**src/rtl/tiny86_pkg.sv**
```systemverilog
// tiny86_pkg: definitions shared by the tiny86 trace tooling.
//   - Layout of a 560-bit trace step (raw instruction, register file, two hints).
//   - Register index constants in compare/bitmap order (bit0 = eax).
//   - Trace sequencer state encoding.
//   - step_reg(): pulls one 32-bit register out of a step's register field.
package tiny86_pkg;

  localparam int STEP_W    = 560;
  localparam int INSTR_MSB = 559;
  localparam int INSTR_LSB = 464;
  localparam int REG_MSB   = 463;  // eax occupies the top slot of the field
  localparam int REG_BASE  = 144;  // eflags occupies the bottom slot
  localparam int HINT1_MSB = 143;
  localparam int HINT1_LSB = 72;
  localparam int HINT2_MSB = 71;
  localparam int HINT2_LSB = 0;

  localparam int REG_W    = 32;
  localparam int NUM_REGS = 10;
  localparam int REGS_W   = REG_W * NUM_REGS;

  localparam int R_EAX    = 0;
  localparam int R_EBX    = 1;
  localparam int R_ECX    = 2;
  localparam int R_EDX    = 3;
  localparam int R_ESI    = 4;
  localparam int R_EDI    = 5;
  localparam int R_ESP    = 6;
  localparam int R_EBP    = 7;
  localparam int R_EIP    = 8;
  localparam int R_EFLAGS = 9;

  typedef logic [2:0] seq_state_t;
  localparam seq_state_t ST_EMPTY  = 3'd0;
  localparam seq_state_t ST_PRIMED = 3'd1;
  localparam seq_state_t ST_EVAL   = 3'd2;
  localparam seq_state_t ST_DONE   = 3'd3;
  localparam seq_state_t ST_FAULT  = 3'd4;

  // Register idx of a step; idx 0 (eax) sits at the MSB end of the field.
  function automatic logic [REG_W-1:0] step_reg(input logic [STEP_W-1:0] s, input int idx);
    return s[REG_MSB - REG_W*idx -: REG_W];
  endfunction

endpackage

```
**src/rtl/trace_step_sequencer_if.sv**
```systemverilog
// trace_step_sequencer_if: trace ingress stream (valid/ready handshake).
//   step_in    : 560-bit trace step
//   step_valid : step_in holds a step
//   step_last  : step_in is the final step of the trace
//   step_ready : consumer accepts step_in this cycle
// master = trace source, slave = sequencer.
interface trace_step_sequencer_if;
  logic [tiny86_pkg::STEP_W-1:0] step_in;
  logic                          step_valid;
  logic                          step_last;
  logic                          step_ready;

  modport master (output step_in, output step_valid, output step_last, input step_ready);
  modport slave  (input step_in, input step_valid, input step_last, output step_ready);
endinterface

```
**src/rtl/trace_step_sequencer_regfile_cmp.sv**
```systemverilog
// regfile_cmp: combinational masked compare of two 10x32 register bundles.
//   a_regs, b_regs : {eflags,eip,ebp,esp,edi,esi,edx,ecx,ebx,eax}, eax in bits [31:0]
//   diff           : bit i set when register i is enabled in CHECK_MASK and differs
module regfile_cmp
  import tiny86_pkg::*;
#(
  parameter logic [NUM_REGS-1:0] CHECK_MASK = 10'h0FF
) (
  input  logic [REGS_W-1:0]   a_regs,
  input  logic [REGS_W-1:0]   b_regs,
  output logic [NUM_REGS-1:0] diff
);

  for (genvar gi = 0; gi < NUM_REGS; gi++) begin : g_reg
    assign diff[gi] = CHECK_MASK[gi] && (a_regs[REG_W*gi +: REG_W] != b_regs[REG_W*gi +: REG_W]);
  end

endmodule

```
**src/rtl/trace_step_sequencer.sv**
```systemverilog
// trace_step_sequencer: feeds trace steps to the tiny86 evaluator one at a time
// and checks each computed post-state against the next recorded step.
//   clk, rst      : clock, synchronous active-high reset
//   ingress       : trace step stream (slave side)
//   eval_step     : step presented to the evaluator (current step)
//   eval_valid    : eval_step holds a live step
//   eval_regs     : evaluator post-state, combinational from eval_step
//   steps_checked : transitions compared and passed (saturating)
//   mismatch      : sticky compare failure
//   mismatch_regs : failing-register bitmap of the first mismatch
//   mismatch_idx  : steps_checked at the first mismatch
//   done, ok      : trace finished / finished without mismatch
module trace_step_sequencer
  import tiny86_pkg::*;
#(
  parameter logic [NUM_REGS-1:0] CHECK_MASK = 10'h0FF,
  parameter int                  CNT_W      = 32
) (
  input  logic                    clk,
  input  logic                    rst,
  trace_step_sequencer_if.slave   ingress,
  output logic [STEP_W-1:0]       eval_step,
  output logic                    eval_valid,
  input  logic [REGS_W-1:0]       eval_regs,
  output logic [CNT_W-1:0]        steps_checked,
  output logic                    mismatch,
  output logic [NUM_REGS-1:0]     mismatch_regs,
  output logic [CNT_W-1:0]        mismatch_idx,
  output logic                    done,
  output logic                    ok
);

  seq_state_t          state_q, state_d;
  logic [STEP_W-1:0]   cur_q, cur_d;
  logic [STEP_W-1:0]   nxt_q, nxt_d;
  logic                last_q, last_d;
  logic                eval_valid_q, eval_valid_d;
  logic [CNT_W-1:0]    cnt_q, cnt_d;
  logic                mismatch_q, mismatch_d;
  logic [NUM_REGS-1:0] mm_regs_q, mm_regs_d;
  logic [CNT_W-1:0]    mm_idx_q, mm_idx_d;
  logic                done_q, done_d;
  logic                ok_q, ok_d;

  logic [REGS_W-1:0]   nxt_regs;
  logic [NUM_REGS-1:0] diff;
  logic                xfer;

  // The step layout stores eax in the top slot while the evaluator bundle
  // keeps eax at the bottom; flip nxt's field into evaluator order.
  for (genvar gi = 0; gi < NUM_REGS; gi++) begin : g_nxt_reorder
    assign nxt_regs[REG_W*gi +: REG_W] = step_reg(nxt_q, gi);
  end

  regfile_cmp #(.CHECK_MASK(CHECK_MASK)) u_cmp (
    .a_regs (eval_regs),
    .b_regs (nxt_regs),
    .diff   (diff)
  );

  // Ready is held low during reset so nothing can look accepted while the
  // sequencer is being cleared.
  assign ingress.step_ready = !rst && ((state_q == ST_EMPTY) || (state_q == ST_PRIMED));
  assign xfer               = ingress.step_valid && ingress.step_ready;

  always_comb begin
    state_d      = state_q;
    cur_d        = cur_q;
    nxt_d        = nxt_q;
    last_d       = last_q;
    eval_valid_d = eval_valid_q;
    cnt_d        = cnt_q;
    mismatch_d   = mismatch_q;
    mm_regs_d    = mm_regs_q;
    mm_idx_d     = mm_idx_q;
    done_d       = done_q;
    ok_d         = ok_q;

    case (state_q)
      ST_EMPTY: begin
        if (xfer) begin
          cur_d        = ingress.step_in;
          eval_valid_d = 1'b1;
          if (ingress.step_last) begin
            // Single-step trace: no transition to check.
            state_d = ST_DONE;
            done_d  = 1'b1;
            ok_d    = 1'b1;
          end else begin
            state_d = ST_PRIMED;
          end
        end
      end
      ST_PRIMED: begin
        if (xfer) begin
          nxt_d   = ingress.step_in;
          last_d  = ingress.step_last;
          state_d = ST_EVAL;
        end
      end
      ST_EVAL: begin
        if (diff == '0) begin
          if (cnt_q != {CNT_W{1'b1}}) begin
            cnt_d = cnt_q + {{(CNT_W-1){1'b0}}, 1'b1};
          end
          cur_d = nxt_q;
          if (last_q) begin
            state_d = ST_DONE;
            done_d  = 1'b1;
            ok_d    = 1'b1;
          end else begin
            state_d = ST_PRIMED;
          end
        end else begin
          // Keep the failing pre-state on eval_step for inspection.
          mismatch_d = 1'b1;
          mm_regs_d  = diff;
          mm_idx_d   = cnt_q;
          state_d    = ST_FAULT;
          done_d     = 1'b1;
          ok_d       = 1'b0;
        end
      end
      default: begin
        // DONE / FAULT are terminal until reset.
      end
    endcase
  end

  always_ff @(posedge clk) begin
    if (rst) begin
      state_q      <= ST_EMPTY;
      cur_q        <= '0;
      nxt_q        <= '0;
      last_q       <= 1'b0;
      eval_valid_q <= 1'b0;
      cnt_q        <= '0;
      mismatch_q   <= 1'b0;
      mm_regs_q    <= '0;
      mm_idx_q     <= '0;
      done_q       <= 1'b0;
      ok_q         <= 1'b0;
    end else begin
      state_q      <= state_d;
      cur_q        <= cur_d;
      nxt_q        <= nxt_d;
      last_q       <= last_d;
      eval_valid_q <= eval_valid_d;
      cnt_q        <= cnt_d;
      mismatch_q   <= mismatch_d;
      mm_regs_q    <= mm_regs_d;
      mm_idx_q     <= mm_idx_d;
      done_q       <= done_d;
      ok_q         <= ok_d;
    end
  end

  assign eval_step     = cur_q;
  assign eval_valid    = eval_valid_q;
  assign steps_checked = cnt_q;
  assign mismatch      = mismatch_q;
  assign mismatch_regs = mm_regs_q;
  assign mismatch_idx  = mm_idx_q;
  assign done          = done_q;
  assign ok            = ok_q;

endmodule

```
**src/flat_wrapper.sv**
```systemverilog
// flat-port wrapper written by rule: the top's interface ports become plain ports
module trace_step_sequencer_flat import tiny86_pkg::*;
#(
  parameter logic [NUM_REGS-1:0] CHECK_MASK = 10'h0FF,
  parameter int                  CNT_W      = 32
)
  (clk, rst, eval_step, eval_valid, eval_regs, steps_checked, mismatch, mismatch_regs, mismatch_idx, done, ok, ingress_step_in, ingress_step_valid, ingress_step_last, ingress_step_ready);
  trace_step_sequencer_if ingress_i ();
  input  logic clk;
  input  logic rst;
  output logic [STEP_W-1:0] eval_step;
  output logic eval_valid;
  input  logic [REGS_W-1:0] eval_regs;
  output logic [CNT_W-1:0] steps_checked;
  output logic mismatch;
  output logic [NUM_REGS-1:0] mismatch_regs;
  output logic [CNT_W-1:0] mismatch_idx;
  output logic done;
  output logic ok;
  input wire logic [$bits(ingress_i.step_in)-1:0] ingress_step_in;
  input wire logic [$bits(ingress_i.step_valid)-1:0] ingress_step_valid;
  input wire logic [$bits(ingress_i.step_last)-1:0] ingress_step_last;
  output wire logic [$bits(ingress_i.step_ready)-1:0] ingress_step_ready;
  assign ingress_i.step_in = ingress_step_in;
  assign ingress_i.step_valid = ingress_step_valid;
  assign ingress_i.step_last = ingress_step_last;
  assign ingress_step_ready = ingress_i.step_ready;
  trace_step_sequencer #(.CHECK_MASK(CHECK_MASK), .CNT_W(CNT_W)) u_core (.clk(clk), .rst(rst), .ingress(ingress_i), .eval_step(eval_step), .eval_valid(eval_valid), .eval_regs(eval_regs), .steps_checked(steps_checked), .mismatch(mismatch), .mismatch_regs(mismatch_regs), .mismatch_idx(mismatch_idx), .done(done), .ok(ok));
endmodule
```
**config.mk**
```make
export PLATFORM = ihp-sg13g2
export DESIGN_NAME = trace_step_sequencer_flat
export DESIGN_NICKNAME = d
export VERILOG_FILES = /design/src/rtl/tiny86_pkg.sv /design/src/rtl/trace_step_sequencer_if.sv /design/src/rtl/trace_step_sequencer_regfile_cmp.sv /design/src/rtl/trace_step_sequencer.sv /design/src/flat_wrapper.sv
export SDC_FILE = /design/constraint.sdc
export NUM_CORES = 2
export LEC_CHECK = 0
export ABC_AREA = 0
export BUFFER_PORTS_ARGS = -buffer_cell sg13g2_buf_2
export CORE_AREA = 22 22 501 504
export DETAILED_ROUTE_END_ITERATION = 16
export DIE_AREA = 0 0 523 526
export GPL_ROUTABILITY_DRIVEN = 0
export GPL_TIMING_DRIVEN = 0
export PLACE_DENSITY_LB_ADDON = 0.1
export SLEW_MARGIN = 5
export SYNTH_ARGS = -nofsm -noshare
export SYNTH_HDL_FRONTEND = slang
export SYNTH_SLANG_ARGS = --single-unit
```
**constraint.sdc**
```tcl
create_clock -name clk -period 2.5 [get_ports clk]
set_input_delay 0.75 -clock clk [delete_from_list [all_inputs] [get_ports clk]]
set_output_delay 0.75 -clock clk [all_outputs]
set_load 0.01 [all_outputs]
```
=== Word-level counts from Yosys, hierarchy flattened ===
Cells that the tools add are included.

* $add $sub $neg: 1
* Equal/unequal tests: 16
* Muxes and demuxes: 16
* Bitwise operators: 1
* Reduce and logical (&&, ||, !) cells: 15

{| class="wikitable"
|+ Operators by type and width
! operator !! count
|-
| 560-bit two-way mux || 2
|-
| 560-bit case mux with 2 select lines || 1
|-
| 32-bit != test || 8
|-
| 32-bit by 1-bit adder with 32-bit output, second input constant || 1
|-
| 32-bit != test, second input constant || 1
|-
| 10-bit logical NOT || 1
|-
| 3-bit two-way mux || 3
|-
| 3-bit case mux with 3 select lines || 1
|-
| 3-bit AND reduction || 3
|-
| 2-bit by 1-bit != test with 1-bit output, second input constant || 3
|-
| 2-bit AND reduction || 3
|-
| 1-bit two-way mux || 5
|-
| 2-bit two-way mux || 2
|-
| 1-bit case mux with 2 select lines || 2
|-
| 4-bit AND reduction || 1
|-
| 3-bit by 1-bit equality test with 1-bit output, second input constant || 1
|-
| 3-bit by 2-bit equality test with 1-bit output, second input constant || 1
|-
| 3-bit logical NOT || 1
|-
| 3-bit by 2-bit != test with 1-bit output, second input constant || 1
|-
| 3-bit nonzero test || 1
|-
| 1-bit logical AND || 2
|-
| 2-bit != test, second input constant || 1
|-
| 2-bit nonzero test || 1
|-
| 1-bit logical NOT || 1
|-
| 2 further kinds || 2
|}

* Register bits after elaboration: 1200
* Input port bits: 884
* Output and inout port bits: 639
* Word-level logic and storage cells: 60

=== Logic depth before layout (Yosys ltp) ===
* Word-level depth: 6
* Depth in mapped cells: 13
* Gate-level depth less buffers: 7

=== By module ===
A second synthesis with hierarchy kept.

* Cell total of the unflattened synthesis: 6342
* Area, all modules: 118001.3 um^2

{| class="wikitable"
|+ Modules (own cells, without submodules)
! module !! times used !! cells each !! area each (um^2) !! seq. area each (um^2)
|-
| trace_step_sequencer || 1 || 5995 || 113160.5 || 58884.5
|-
| regfile_cmp || 1 || 347 || 4840.8 || 0.0
|}

=== Worst setup path before layout ===
OpenSTA, ideal clock, no wires.

* Path type: input port to flip-flop
* Start point: in eval_regs[15]
* End point: reg u_core.cur_q[303], in the netlist u_core.eval_step[303]
* Library setup time: 0.138 ns
* Arrival: 2.170 ns
* Required time: 2.362 ns
* Slack: 0.192 ns
* Stages on the path: 12
* Buffers on the path: 5
* Path through: xnor2_1 -> nand4_1 -> nor4_2 -> nand4_1 -> or4_1 -> buf_4 -> a21o_1 -> buf_2 -> buf_8 -> buf_16 -> buf_8 -> a221oi_1

* Cells in the longest elaborated chain, start to end: 4

{| class="wikitable"
|+ RTL lines
! item !! line !! RTL
|-
| start, declared || flat_wrapper.sv:13 || <nowiki>input logic [REGS_W-1:0] eval_regs;</nowiki>
|-
| 32-bit != test || trace_step_sequencer_regfile_cmp.sv:15 || <nowiki>assign diff[gi] = CHECK_MASK[gi] && (a_regs[REG_W*gi +: REG_W] != b_regs[REG_W*gi +: REG_W]);</nowiki>
|-
| 10-bit logical NOT || trace_step_sequencer.sv:102 || <nowiki>if (diff == '0) begin</nowiki>
|-
| 2-bit by 1-bit != test with 1-bit output (no line) || - ||
|-
| 3-bit AND reduction (no line) || - ||
|-
| end signal, assigned || trace_step_sequencer.sv:145 || <nowiki>cur_q <= cur_d;</nowiki>
|-
| end, declared || trace_step_sequencer.sv:34 || <nowiki>logic [STEP_W-1:0] cur_q, cur_d;</nowiki>
|}

No other way between the ends.
A chain may end at the register's enable or synchronous reset.

=== Worst setup path after layout ===
* Start point: in eval_regs[33]
* End point: reg u_core.cur_q[155], in the netlist u_core.eval_step[155]

The elaborated chain is that of the path after synthesis.

==> results.py <==
metrics = {
    "power": {
        "combPwrFrac_pct": 17.9,
        "switchingPower_uw": 12400,
        "peakVddDrop_mv": 22.2,
        "p_sw_share_pct": 21.4,
        "intPower_uw": 45700,
        "power_frac_clock_pct": 31.8,
        "powerDensity_nw_per_um2": 387,
        "seq_power_share_pct": 50.3,
        "p_leak_uw": 5.95,
    },
    "grt": {
        "grt_max_degree": 17,
        "grt_pass1_vias": 57300,
        "antenna_found_initial": 23,
        "gr-total-overflow": 0,
        "grt_usage_pct": 16.5,
        "grt_pass1_wl_um": 500000,
    },
    "synthesis": {
        "yosys.area.top_type_share_pct": 52.8,
        "synth-simple-area-share_pct": 13.5,
        "netlist_instances": 6365,
        "synth.area.top_cells": "dfrbpq_1 53%, mux2_1 9.8%, nand2_1 7.5%",
        "ys_warn_count": 1,
        "synth_xor_area_share_pct": 3.34,
        "synth_most_common_cell": "dfrbpq_1",
        "synth.ff_latch_count": 1200,
        "ys_seq_area_share_pct": 52.8,
        "synth_top_area_cell": "dfrbpq_1",
        "synth_area_per_cell_sq_um": 17.5,
        "synth_area_sq_um": 111000,
        "synth_common_cells": "1,200 x dfrbpq_1, 1,146 x nand2_1, 601 x a21oi_1",
        "synth_flop_cell": "dfrbpq_1",
        "synth_comb_area_leader": "simple AND/OR/NAND/NOR gates",
        "yosysUniqueCellTypes": 31,
        "synth_compound_area_share_pct": 12.5,
        "synthMuxAreaShare_pct": 9.75,
    },
    "floorplan": {
        "tap_cells": 0,
        "rows": 127,
        "die_area_sq_um": 275000,
        "dieHeight_um": 526,
        "initial_core_util_pct": 48.4,
        "pin_count": 1523,
        "coreArea_sq_um": 230000,
        "fp.dieW_um": 523,
    },
    "clock_tree": {
        "root_buffer": "buf_16",
        "cts_buffer_depth": 4,
        "numCtsBuffers": 199,
        "cts_hold_buf": 0,
        "cts_sinks": 1200,
        "h-tree-depth": 5,
        "clk_latency_ns": 0.44,
        "path_clk_slew_ns": 0.02,
        "cts_tree": "built",
    },
    "detailed_routing": {
        "antenna_left": 0,
        "vias": 57200,
        "drc": 0,
        "initialDrtViolationCount": 4005,
        "dr.pass1.iters": 5,
        "drt-total-wl_um": 368000,
        "wire_per_inst_um": 37.7,
        "routed_via_density": 5.86,
    },
    "timing": {
        "final.min_clock_period_ns": 2.61,
        "finalSetupTns_ns": -11.48,
        "rsz0062_at_grt": "yes",
        "maxSlewViolCount": 0,
        "setup_viol": 472,
        "max_slew_margin_pct": 78.8,
        "hold_viol_final": 0,
        "worst_slack_ns": -0.110,
        "finalCritPeriodShare_pct": 104,
        "max_freq_mhz": 383,
        "drv_fanout": 2,
        "tightest_slew_ns": 0.531,
        "finClkSkew_ns": 0.0143,
    },
    "setup_path": {
        "rr_worst_depth": 13,
        "crit_path_max_fanout": 8,
        "cp-start-kind": "primary input",
        "rr_startpoint": "u_core.nxt_q[401]",
        "critPathKind": "primary input to flop",
        "r2r_slack_ns": 0.03,
        "critPathCaptureType": "flop",
        "worstReg2RegEnd": "u_core.eval_step[155]",
        "cp.required_ns": 2.76,
        "startpoint": "eval_regs[33]",
        "critPathArrivalTime_ns": 2.87,
    },
    "worst_hold_path": {
        "hold_class": "flop to flop",
        "min_to": "u_core.eval_valid",
        "min-delay-start": "u_core.eval_valid",
        "hold_depth": 2,
    },
    "cells_and_area": {
        "nNetsFinal": 10600,
        "seqCellArea_sq_um": 58800,
        "multi_input_area_sq_um": 43600,
        "drive_gt1_share_pct": 20.4,
        "fill_cells": 11300,
        "fin_area_sq_um": 150000,
        "syn_to_final_growth_pct": 35.0,
    },
    "outcome": {
        "outcome": "finished, violations left",
        "violations": "fanout limit, setup timing",
    },
    "place": {
        "port_buffers": 1455,
        "hpwl_um": 307000,
        "place_area_sq_um": 137000,
    },
    "run": {
        "drv_cap": 0,
    },
}
-- power by group through the flow --
stage	Clock (uW)	Combinational (uW)	Sequential, uW
finish	18500	10400	29300
global placement	0	8580	29400
detailed placement	0	9090	29400
global route	19200	11200	29400
floorplan	0	4620	29600
CTS	18400	9290	29200
-- flip-flops by register name (all words and copies together), names as in the netlist --
signal                flops
u_core.last_q             1
u_core.done               1
u_core.steps_checked     32
u_core.eval_valid         1
u_core.mismatch_regs      8
u_core.state_q            3
u_core.eval_step        560
u_core.ok                 1
u_core.mismatch_idx      32
u_core.mismatch           1
u_core.nxt_q            560
-- worst max-delay path by stage --
stage                                    to  slack [ns]  cells after the start
finish                u_core.eval_step[155]       -0.11                     14
global route          u_core.eval_step[155]       -0.10                     15
CTS                   u_core.eval_step[392]       -0.04                     15
detailed placement  u_core.mismatch_regs[2]       -1.35                     15
global placement      u_core.eval_step[336]       -0.96                     13
floorplan             u_core.eval_step[303]        0.19                     12
-- cell usage in the layout (no fill, tap or decap), types with 256 or more instances in the layout --
master / count
a21oi_1: 601
a221oi_1: 560
buf_1: 804
buf_16: 305
buf_2: 1527
dfrbpq_1: 1199
inv_1: 571
mux2_1: 598
nand2_1: 1146
nor2_1: 590
tiehi: 1200
xnor2_1: 256
-- critical path, cell delays in order --
cell,delay (ns)
buf_2,0.06
xnor2_1,0.13
nand4_1,0.20
nor4_2,0.36
nand4_1,0.19
buf_4,0.12
or4_1,0.22
buf_8,0.09
a21o_2,0.15
buf_16,0.12
buf_16,0.11
buf_16,0.08
buf_16,0.07
a221oi_1,0.20
-- stage by stage --
stage,setup WS (ns),util [%],hold slack [ns],instances,total power (uW)
global placement,-0.961,58.0,0.274,9020,38000
global route,-0.102,65.4,0.306,9756,59700
floorplan,0.192,-,0.277,7565,34200
finish,-0.110,65.4,0.288,9765,58200
detailed placement,-1.35,59.5,0.277,9500,38500
CTS,-0.0409,63.9,0.284,9718,57000
-- final cells by class --
type / count / area share (%)
multi-input combinational: 4008 / 29.0
antenna: 11 / 0.0398
inverter: 571 / 2.07
clock buffer: 209 / 6.31
timing repair buffer: 1982 / 13.1
sequential: 1200 / 39.1
tie: 1202 / 5.81
buffer: 582 / 4.57
-- what timing repair did --
action,in CTS,in global routing
endpoints found under the setup margin,634,581
setup buffers,10,37
hold endpoints to repair,0,0
pin swaps,46,295
gates resized for setup,147,259
-- kinds of logic after synthesis --
family | after synthesis
compound gates | 1200
xor+xnor | 256
buf+inv | 1155
flops | 1200
mux | 598
other cells | 2
simple gates | 1954
-- per-layer routing --
metal / routed length [um] / part of all wire, % / global-route usage [%]
Metal2: 162000 / 44 / 34.9
Metal3: 186000 / 51 / 30.5
Metal4: 18000 / 4.9 / 1.05
Metal5: 1030 / 0.28 / 0.0686
Note: power is estimated with default switching activity, not from simulation.
